==> config.mk <==
export PLATFORM = ihp-sg13g2
export DESIGN_NAME = kara32_sched
export DESIGN_NICKNAME = d
export VERILOG_FILES = /design/src/rtl/kara32_sched.sv
export SDC_FILE = /design/constraint.sdc
export NUM_CORES = 1
export LEC_CHECK = 0
export ABC_AREA = 1
export BUFFER_PORTS_ARGS = -buffer_cell sg13g2_buf_2
export CAP_MARGIN = 15
export CORE_UTILIZATION = 60
export DETAILED_ROUTE_END_ITERATION = 12
export HOLD_SLACK_MARGIN = 0.02
export PLACE_DENSITY = 0.82
export REMOVE_ABC_BUFFERS = 1
export SLEW_MARGIN = 15
export SYNTH_ARGS = -nofsm -noshare
export SYNTH_HDL_FRONTEND = slang
export SYNTH_SLANG_ARGS = --single-unit
==> constraint.sdc <==
create_clock -name clk -period 8.1 [get_ports clk]
set_input_delay 1.62 -clock clk [delete_from_list [all_inputs] [get_ports clk]]
set_output_delay 1.62 -clock clk [all_outputs]
set_load 0.01 [all_outputs]
==> src/rtl/kara32_sched.sv <==
// Karatsuba sequencer: runs three 17x17 sub-products of a 32x32 unsigned
// multiply through one shared multiplier and recombines them into 64 bits.
module kara32_sched #(
    parameter int TIMEOUT = 255,
    parameter int CNT_W   = 8
) (
    input  logic        clk,
    input  logic        rst,
    input  logic        start,
    input  logic [31:0] A,
    input  logic [31:0] B,
    output logic        busy,
    output logic        done,
    output logic [63:0] P,
    output logic        err,
    output logic        m_start,
    output logic [16:0] m_A,
    output logic [16:0] m_B,
    input  logic        m_done,
    input  logic [33:0] m_P
);

    typedef enum logic [2:0] {
        S_IDLE,
        S_ISSUE,
        S_RELEASE,
        S_COMBINE,
        S_DONE
    } state_t;

    localparam logic [CNT_W-1:0] TO_CNT = CNT_W'(TIMEOUT);

    state_t             state_q, state_d;
    logic [1:0]         k_q, k_d;
    logic [31:0]        a_q, a_d, b_q, b_d;
    logic [33:0]        z0_q, z0_d, z1_q, z1_d, z2_q, z2_d;
    logic [CNT_W-1:0]   cnt_q, cnt_d, cnt_inc;
    logic               abort_q, abort_d;
    logic [63:0]        p_q, p_d;
    logic               err_q, err_d;
    logic [16:0]        ma_q, ma_d, mb_q, mb_d;
    logic [33:0]        mid;
    logic [1:0]         k_nxt;

    // Operand pair for sub-product k: {opA, opB}; k=2 uses the 17-bit half sums.
    function automatic logic [33:0] sel_ops(input logic [1:0] k,
                                            input logic [31:0] a,
                                            input logic [31:0] b);
        case (k)
            2'd0:    sel_ops = {1'b0, a[15:0], 1'b0, b[15:0]};
            2'd1:    sel_ops = {1'b0, a[31:16], 1'b0, b[31:16]};
            default: sel_ops = {({1'b0, a[15:0]} + {1'b0, a[31:16]}),
                                ({1'b0, b[15:0]} + {1'b0, b[31:16]})};
        endcase
    endfunction

    assign cnt_inc = cnt_q + 1'b1;
    assign k_nxt   = k_q + 2'd1;
    assign mid     = z1_q - z2_q - z0_q;

    always_ff @(posedge clk or posedge rst) begin
        if (rst) begin
            state_q <= S_IDLE;
            k_q     <= '0;
            a_q     <= '0;
            b_q     <= '0;
            z0_q    <= '0;
            z1_q    <= '0;
            z2_q    <= '0;
            cnt_q   <= '0;
            abort_q <= 1'b0;
            p_q     <= '0;
            err_q   <= 1'b0;
            ma_q    <= '0;
            mb_q    <= '0;
        end else begin
            state_q <= state_d;
            k_q     <= k_d;
            a_q     <= a_d;
            b_q     <= b_d;
            z0_q    <= z0_d;
            z1_q    <= z1_d;
            z2_q    <= z2_d;
            cnt_q   <= cnt_d;
            abort_q <= abort_d;
            p_q     <= p_d;
            err_q   <= err_d;
            ma_q    <= ma_d;
            mb_q    <= mb_d;
        end
    end

    always_comb begin
        state_d = state_q;
        k_d     = k_q;
        a_d     = a_q;
        b_d     = b_q;
        z0_d    = z0_q;
        z1_d    = z1_q;
        z2_d    = z2_q;
        cnt_d   = cnt_q;
        abort_d = abort_q;
        p_d     = p_q;
        err_d   = err_q;
        ma_d    = ma_q;
        mb_d    = mb_q;

        case (state_q)
            S_IDLE: begin
                if (start) begin
                    a_d            = A;
                    b_d            = B;
                    err_d          = 1'b0;
                    abort_d        = 1'b0;
                    k_d            = 2'd0;
                    cnt_d          = '0;
                    {ma_d, mb_d}   = sel_ops(2'd0, A, B);
                    state_d        = S_ISSUE;
                end
            end
            S_ISSUE: begin
                cnt_d = cnt_inc;
                if (m_done) begin
                    case (k_q)
                        2'd0:    z0_d = m_P;
                        2'd1:    z2_d = m_P;
                        default: z1_d = m_P;
                    endcase
                    cnt_d   = '0;
                    state_d = S_RELEASE;
                end else if (TIMEOUT != 0 && cnt_inc == TO_CNT) begin
                    abort_d = 1'b1;
                    cnt_d   = '0;
                    state_d = S_RELEASE;
                end
            end
            S_RELEASE: begin
                // Wait for the multiplier to drop done before the next request.
                if (!m_done) begin
                    if (abort_q) begin
                        abort_d = 1'b0;
                        p_d     = '0;
                        err_d   = 1'b1;
                        state_d = S_DONE;
                    end else if (k_q < 2'd2) begin
                        k_d          = k_nxt;
                        {ma_d, mb_d} = sel_ops(k_nxt, a_q, b_q);
                        state_d      = S_ISSUE;
                    end else begin
                        state_d = S_COMBINE;
                    end
                end
            end
            S_COMBINE: begin
                p_d     = ({30'd0, z2_q} << 32) + ({30'd0, mid} << 16) + {30'd0, z0_q};
                state_d = S_DONE;
            end
            S_DONE: begin
                state_d = S_IDLE;
            end
            default: state_d = S_IDLE;
        endcase
    end

    assign busy    = (state_q != S_IDLE);
    assign done    = (state_q == S_DONE);
    assign m_start = (state_q == S_ISSUE);
    assign m_A     = ma_q;
    assign m_B     = mb_q;
    assign P       = p_q;
    assign err     = err_q;

endmodule

==> results of run 1 <==
## final cells by class
class	count	area, sq um	area share (%)
multi-input combinational	1667	15300	43.3
sequential	279	13700	38.8
timing repair buffer	338	2820	8.00
clock buffer	49	2030	5.75
inverter	266	1470	4.17
clock inverter	1	5.44	0.0154
## metrics by stage
step | instance area [sq um] | util (%) | setup slack, ns
2_1_floorplan | 30400 | - | 1.56
3_3_place_gp | 33200 | 64.0 | 4.12
3_5_place_dp | 33200 | 64.0 | 4.00
4_1_cts | 35300 | 67.9 | 3.98
5_1_grt | 35300 | 67.9 | 3.53
6_report | 35300 | 67.9 | 3.93
## flip-flops by register name (all words and copies together), names as in the netlist, 3 cells and up
register	cells
z2_q	34
state_q	3
z0_q	34
a_q	32
P	64
z1_q	34
b_q	32
m_A	17
m_B	17
cnt_q	8
## layer usage
metal	GRT usage (%)	wire, um
Metal4	0.333	3010
Metal3	19.3	29100
Metal5	0	60
Metal2	30.2	34300
## cells by family after synthesis
group / share of synthesized area [%]
AO/OA/AOI/OAI: 13.5
XOR/XNOR: 5.24
buffers and inverters: 8.42
flip-flops: 43.3
multiplexers: 1.95
AND/OR/NAND/NOR: 27.6
## cells in the final DEF (no fill, tap or decap), types with 12 or more instances in the layout
master,netlist,final
nor2b_1,48,48
mux2_1,34,34
buf_1,107,135
nand2_2,91,91
nand2_1,481,481
a21oi_1,124,124
xor2_1,27,27
a21o_1,13,13
nor3_1,12,12
inv_1,257,258
buf_2,4,203
nand3_1,111,111
xnor2_1,87,87
a22oi_1,46,46
nand2b_1,85,85
buf_16,1,40
o21ai_1,266,266
dfrbpq_1,279,279
nor2_1,196,196
## critical path: cells and delay by family, from the launching register on
kind / cells / cell delay, ns
buffers and inverters: 2 / 0.08
AO/OA/AOI/OAI: 1 / 0.14
XOR/XNOR: 3 / 0.42
AND/OR/NAND/NOR: 43 / 3.18
flip-flops: 1 / 0.21
## worst min-delay path by stage
stage	startpoint	to	slack, ns
after floorplan	z2_q[33]	z2_q[33]	0.28
after global placement	P[9]	P[9]	0.28
after detailed placement	m_A[15]	m_A[15]	0.28
after CTS	m_A[15]	m_A[15]	0.29
after global routing	P[10]	P[10]	0.30
final	P[22]	P[22]	0.29
==> results.ini, run 1 <==
[clocking]
path_clk_slew_ns = 0.03
cts_max_level = 3
worstSkewPairLatency_ns = 0.31
cts.sinks = 279
numCtsBuffers = 44
cts_max_path_buffers = 3
postCtsHoldBufs = 0
ctsResizeCount = 0
cts-root-buf = buf_8
cts_setup_buffers = 0
cts_tree = done

[drt]
avgRoutedWirePerCell_um = 25.6
drt-pass1-iter-count = 5
final_antenna_net_count = 0
drc = 0
totalWireLength_um = 66500
drtIter0Drc = 995
vias_per_cell = 6.17
num_vias = 16000

[sta]
max_freq_mhz = 240
holdWs_ns = 0.286
maxSlewHeadroom_pct = 77.4
min_period_ns = 4.17
final.setup_skew_ns = 0.0143
rsz0062_at_grt = no
slew_violations = 0
drv_fanout = 0
fin_crit_sh_pct = 51.4
final.setup.tns_ns = 0
tightest_slew_ns = 0.567
setup_viol = 0
hold_viol = 0

[floorplanning]
num_io_pins = 204
coreArea_sq_um = 51900
die_h_um = 264
taps = 0
dieArea_sq_um = 69900
die_width_um = 264
rows = 60
start_util_pct = 60.8

[global_routing]
grt_overflow_total = 0
grt_pass1_wl_um = 103000
grt_pass1_vias = 15600
grt_max_degree = 9
track_usage_pct = 12.2
antenna_found_initial = 0

[placed_design]
gp_congestion = 0.515
dp_cells = 2550
post-dp-hpwl_um = 52700
io_buffers = 203

[critical_path]
critPathKind = flip-flop to flip-flop
rr_worst_depth = 49
r2r_end = P[60]
worstSetupEndpointType = flip-flop
arrival_ns = 4.35
reg2reg_from = z2_q[2]
slowest_stage = dfrbpq_1
cpPeakStageDelay_ns = 0.21
path_common_cell = nand2_2
worstPathRequired_ns = 8.29
crit_path_end = P[60]
path_max_fanout = 5
crit_path_start = z2_q[2]
reg2reg_slack_ns = 3.93
critPathLaunchType = flip-flop

[yosys]
synthTopCellsByArea = dfrbpq_1 43%, nand2_1 11%, o21ai_1 7.6%
ys_seq_area_share_pct = 43.3
ys.flop_type = dfrbpq_1
synth_area_sq_um = 31600
synth.top_cell.area_share_pct = 43.3
ys_ff_latch = 279
synth_most_common_cell = nand2_1
yosys.area.top_type = dfrbpq_1
synthTopCellsByCount = 481 x nand2_1, 279 x dfrbpq_1, 266 x o21ai_1
syn_avg_cell_area_sq_um = 13.5
synthDistinctLibCells = 33
syn_inst = 2338
yosysWarnings = 1

[final_layout]
area_growth_pct = 11.6
fin_cells = 2600
antenna_cells = 0
final_net_count = 2698
drive_gt1_share_pct = 14.4
filler_cell_count = 2590

[worst_hold_path]
hold_depth = 2
hold_class = flip-flop to flip-flop

[outcome]
status = completed

[flow_run]
drv_cap = 0

Power of run 1 is not shown: default switching activity piles up to over one toggle a cycle in this logic, so the estimate is an artifact.
==> run 2: changes to the inputs <==
ABC_AREA = 0   (was 1)
CORE_UTILIZATION = 56   (was 60)
PLACE_DENSITY = 0.79   (was 0.82)
clock period = 3.35 ns   (was 8.1 ns; I/O delays follow)
==> results.ini, run 2 <==
[final_layout]
area_growth_pct = 24.3
final_common_cell = buf_1
final_net_count = 3706
antenna_cells = 0
fin_cells = 3608
largest_reg_flops = 64
drive_gt1_share_pct = 14.3
final_cell_mix = 815 x buf_1, 311 x buf_2, 294 x o21ai_1, 265 x nand2_1, 264 x dfrbpq_1

[critical_path]
worstSetupEndpointType = flip-flop
arrival_ns = 4.68
critPathLaunchType = flip-flop
crit_path_end = P[53]
r2r_end = P[53]
reg2reg_slack_ns = -1.13
path_common_cell = a221oi_1
slowest_stage = a221oi_1
crit_path_start = z1_q[10]
critPathKind = flip-flop to flip-flop
worstPathRequired_ns = 3.55
rr_worst_depth = 33
cpPeakStageDelay_ns = 0.25
reg2reg_from = z1_q[10]
path_max_fanout = 7

[sta]
max_freq_mhz = 223
slew_violations = 0
final.setup.tns_ns = -23.08
tightest_slew_ns = 0.728
setup_viol = 36
drv_fanout = 0
rsz0062_at_grt = yes
holdWs_ns = 0.279
fin_crit_sh_pct = 134
maxSlewHeadroom_pct = 71.0
hold_viol = 0
min_period_ns = 4.48
final.setup_skew_ns = 0.00831
worst_slack_ns = -1.13

[yosys]
synth_comb_area_leader = simple AND/OR/NAND/NOR gates
yosys.area_share.simple_pct = 20.8
synthDistinctLibCells = 35
yosys.area.top_type = dfrbpq_1
synth_area_sq_um = 38100
synthTopCellsByArea = dfrbpq_1 36%, xnor2_1 7.8%, mux2_1 7.1%
ys_ff_latch = 279
muxShareOfSynthArea_pct = 7.09
synth_compound_area_share_pct = 17.8
yosysWarnings = 1
syn_avg_cell_area_sq_um = 14.0
ys.flop_type = dfrbpq_1
synthXorXnorAreaFrac_pct = 9.78
synthTopCellsByCount = 294 x o21ai_1, 279 x dfrbpq_1, 277 x nand2_1
synth.top_cell.area_share_pct = 35.8
ys_seq_area_share_pct = 35.8
syn_inst = 2732
synth_most_common_cell = o21ai_1

[clocking]
postCtsHoldBufs = 0
worstSkewPairLatency_ns = 0.32
path_clk_slew_ns = 0.03
cts_max_path_buffers = 3
cts_max_level = 3
cts.sinks = 279
cts_tree = done
numCtsBuffers = 44
cts-root-buf = buf_8

[drt]
drc = 0
route.metal4.wl_um = 10300
final_antenna_net_count = 0
wl_metal3_um = 39200
avgRoutedWirePerCell_um = 27.2
metal2Wirelength_um = 48500
vias_per_cell = 6.52
num_vias = 23500
totalWireLength_um = 98100
drt-pass1-iter-count = 5
drtIter0Drc = 2150

[worst_hold_path]
hold_class = flip-flop to flip-flop
min_from = P[37]

[global_routing]
grt_pass1_wl_um = 149000
track_usage_pct = 13.9
grt_overflow_total = 0
antenna_found_initial = 0
grt_max_degree = 9
grt_pass1_vias = 22200

[placed_design]
post-dp-hpwl_um = 73900
dp_cells = 3426
io_buffers = 203
preCtsSetupSlack_ns = -1.10
gp_congestion = 0.553

[floorplanning]
die_h_um = 296
coreArea_sq_um = 67000
rows = 68
die_width_um = 296
num_io_pins = 204
taps = 0
start_util_pct = 56.9
dieArea_sq_um = 87600

[flow_run]
drv_cap = 0

[outcome]
status = finished, violations left
violations = negative setup slack

-- run 2: cell type report --
| class | instances | area (sq um) |
|---|---|---|
| Clock inverter | 1 | 5.44 |
| Inverter | 133 | 726 |
| Multi-Input combinational cell | 1995 | 21700 |
| Timing Repair Buffer | 1151 | 9280 |
| Fill cell | 3031 | 19600 |
| Sequential cell | 279 | 13700 |
| Clock buffer | 49 | 2030 |
-- run 2: cell families after synthesis --
kind of cell    Yosys count
flops                   279
mux                     149
compound gates          670
buf+inv                 458
simple gates            919
xor+xnor                257
-- run 2: worst min-delay path by stage --
stage / endpoint / slack, ns / cells past startpoint
final: P[37] / 0.28 / 2
after CTS: P[23] / 0.28 / 2
after global placement: P[27] / 0.27 / 2
after detailed placement: P[23] / 0.28 / 2
after floorplan: cnt_q[0] / 0.28 / 1
after global routing: m_B[13] / 0.30 / 2
-- run 2: what timing repair did --
item | in CTS | in global routing
resized for setup | 72 | 104
setup buffers | 124 | 77
pin swaps | 103 | 140
endpoints found under the setup margin | 38 | 47
-- run 2: critical path, delay by kind of cell (launching register included) --
family	cells	cell delay, ns
and+or+nand+nor	6	0.82
AOI/OAI and AO/OA	14	1.72
buffers and inverters	9	0.97
DFF	1	0.20
xor gates and xnor gates	4	0.64
-- run 2: metal layers --
metal	track usage [%]	share of wire, %	up-vias
Metal1	-	-	11200
Metal2	35.9	49	10700
Metal3	19.9	40	1524
Metal4	1.70	10	20
Metal5	0.0350	0.16	-
-- run 2: stage by stage --
step	instance area [sq um]	utilization [%]
after CTS	46700	69.8
after global routing	47400	70.7
after global placement	43500	65.0
final	47400	70.7
after detailed placement	43500	65.0
after floorplan	35500	-
Power of run 2 is left out for the same reason.
==> run 3: changes to the inputs <==
RECOVER_POWER = 100   (was unset)
==> results.ini, run 3 (synthesized netlist as in run 2, its figures left out) <==
[outcome]
status = finished, violations left
violations = negative setup slack

[placed_design]
post-dp-hpwl_um = 73900
gp_congestion = 0.553
io_buffers = 203

[floorplanning]
die_width_um = 296
coreArea_sq_um = 67000
dieArea_sq_um = 87600
num_io_pins = 204
start_util_pct = 56.9
rows = 68
taps = 0
die_h_um = 296

[global_routing]
antenna_found_initial = 0
grt_pass1_vias = 22200
grt_pass1_wl_um = 149000
track_usage_pct = 13.9
grt_overflow_total = 0
grt_max_degree = 9

[final_layout]
antenna_cells = 0
final_cell_mix = 924 x buf_1, 294 x o21ai_1, 266 x nand2_1, 264 x dfrbpq_1, 204 x xnor2_1
largest_reg_flops = 64
final_common_cell = buf_1
area_growth_pct = 23.6
post-route-util_pct = 70.4
drive_gt1_share_pct = 11.0
final_net_count = 3706

[clocking]
cts-root-buf = buf_8
cts_max_level = 3
worstSkewPairLatency_ns = 0.32
cts.sinks = 279
path_clk_slew_ns = 0.03
cts_tree = done
cts_max_path_buffers = 3
numCtsBuffers = 44

[drt]
num_vias = 23600
final_antenna_net_count = 0
drc = 0
drtIter0Drc = 2007
drt-pass1-iter-count = 7
avgRoutedWirePerCell_um = 27.2
vias_per_cell = 6.54
totalWireLength_um = 98100

[critical_path]
critPathKind = flip-flop to flip-flop
worstSetupEndpointType = flip-flop
path_max_fanout = 7
critPathLaunchType = flip-flop
worstPathRequired_ns = 3.53
slowest_stage = dfrbpq_2
cpPeakStageDelay_ns = 0.20
arrival_ns = 4.68

[sta]
fin_crit_sh_pct = 134
slew_violations = 0
hold_viol = 0
tightest_slew_ns = 0.727
rsz0062_at_grt = yes
setup_viol = 40
final.setup.tns_ns = -24.61
final.setup_skew_ns = 0.00928
max_freq_mhz = 222
worst_slack_ns = -1.15
maxSlewHeadroom_pct = 71.0
min_period_ns = 4.50
drv_fanout = 0

[flow_run]
drv_cap = 0

[worst_hold_path]
hold_class = flip-flop to flip-flop

## run 3: cell types whose count changed in the layout (fill, tap and decap cells not counted)
cell,delta
nor3_2,-2
a21oi_2,-5
a21oi_1,+5
nor3_1,+2
buf_2,-109
nor2_2,-1
nand2_1,+1
buf_1,+109
nor2_1,+1
nand2_2,-1
## run 3: metrics by stage
step / hold slack, ns / std cells / area (sq um) / worst slack, ns
finish: 0.278 / 3608 / 47200 / -1.15
CTS: 0.283 / 3583 / 46700 / -0.876
detailed placement: 0.276 / 3426 / 43500 / -1.10
global placement: 0.271 / 3426 / 43500 / -0.798
global route: 0.296 / 3608 / 47200 / -1.39
floorplan: 0.281 / 2407 / 35500 / -2.24
## run 3: worst paths after layout
kind | slack, ns | cells past startpoint | from | end
setup / recovery | -1.15 | 38 | z1_q[10] | P[53]
max in group asynchronous | 1.54 | 6 | rst | P[31]
setup reg to reg | -1.15 | 38 | z1_q[10] | P[53]
hold / removal | 0.28 | 2 | P[37] | P[37]
min in group asynchronous | 0.91 | 3 | rst | m_A[5]
hold reg to reg | 0.28 | 2 | P[37] | P[37]
## run 3: per-layer routing
layer	global-route usage, %	vias up	routed length, um
Metal5	0.0350	-	178
Metal4	1.70	16	10500
Metal1	-	11200	-
Metal3	19.9	1528	39300
Metal2	35.9	10800	48200
## run 3: layout make-up
type	instances	area (sq um)
Multi-Input combinational cell	1995	21600
Clock buffer	49	2030
Timing Repair Buffer	1151	9080
Sequential cell	279	13700
Fill cell	3096	19800
Clock inverter	1	5.44
Inverter	133	726
## run 3: critical path, delay by kind of cell (launching register included)
family                    cells  cell delay [ns]
xor gates and xnor gates      4             0.61
DFF                           1             0.20
and+or+nand+nor               7             0.80
AOI/OAI and AO/OA            13             1.35
buffers and inverters        14             1.41
## run 3: what timing repair did
item / in CTS / in global routing
pin swaps: 103 / 140
setup endpoints to repair: 38 / 47
hold buffers: 0 / 0
setup buffers: 124 / 77
gates resized for setup: 72 / 104
Power of run 3 is left out for the same reason.
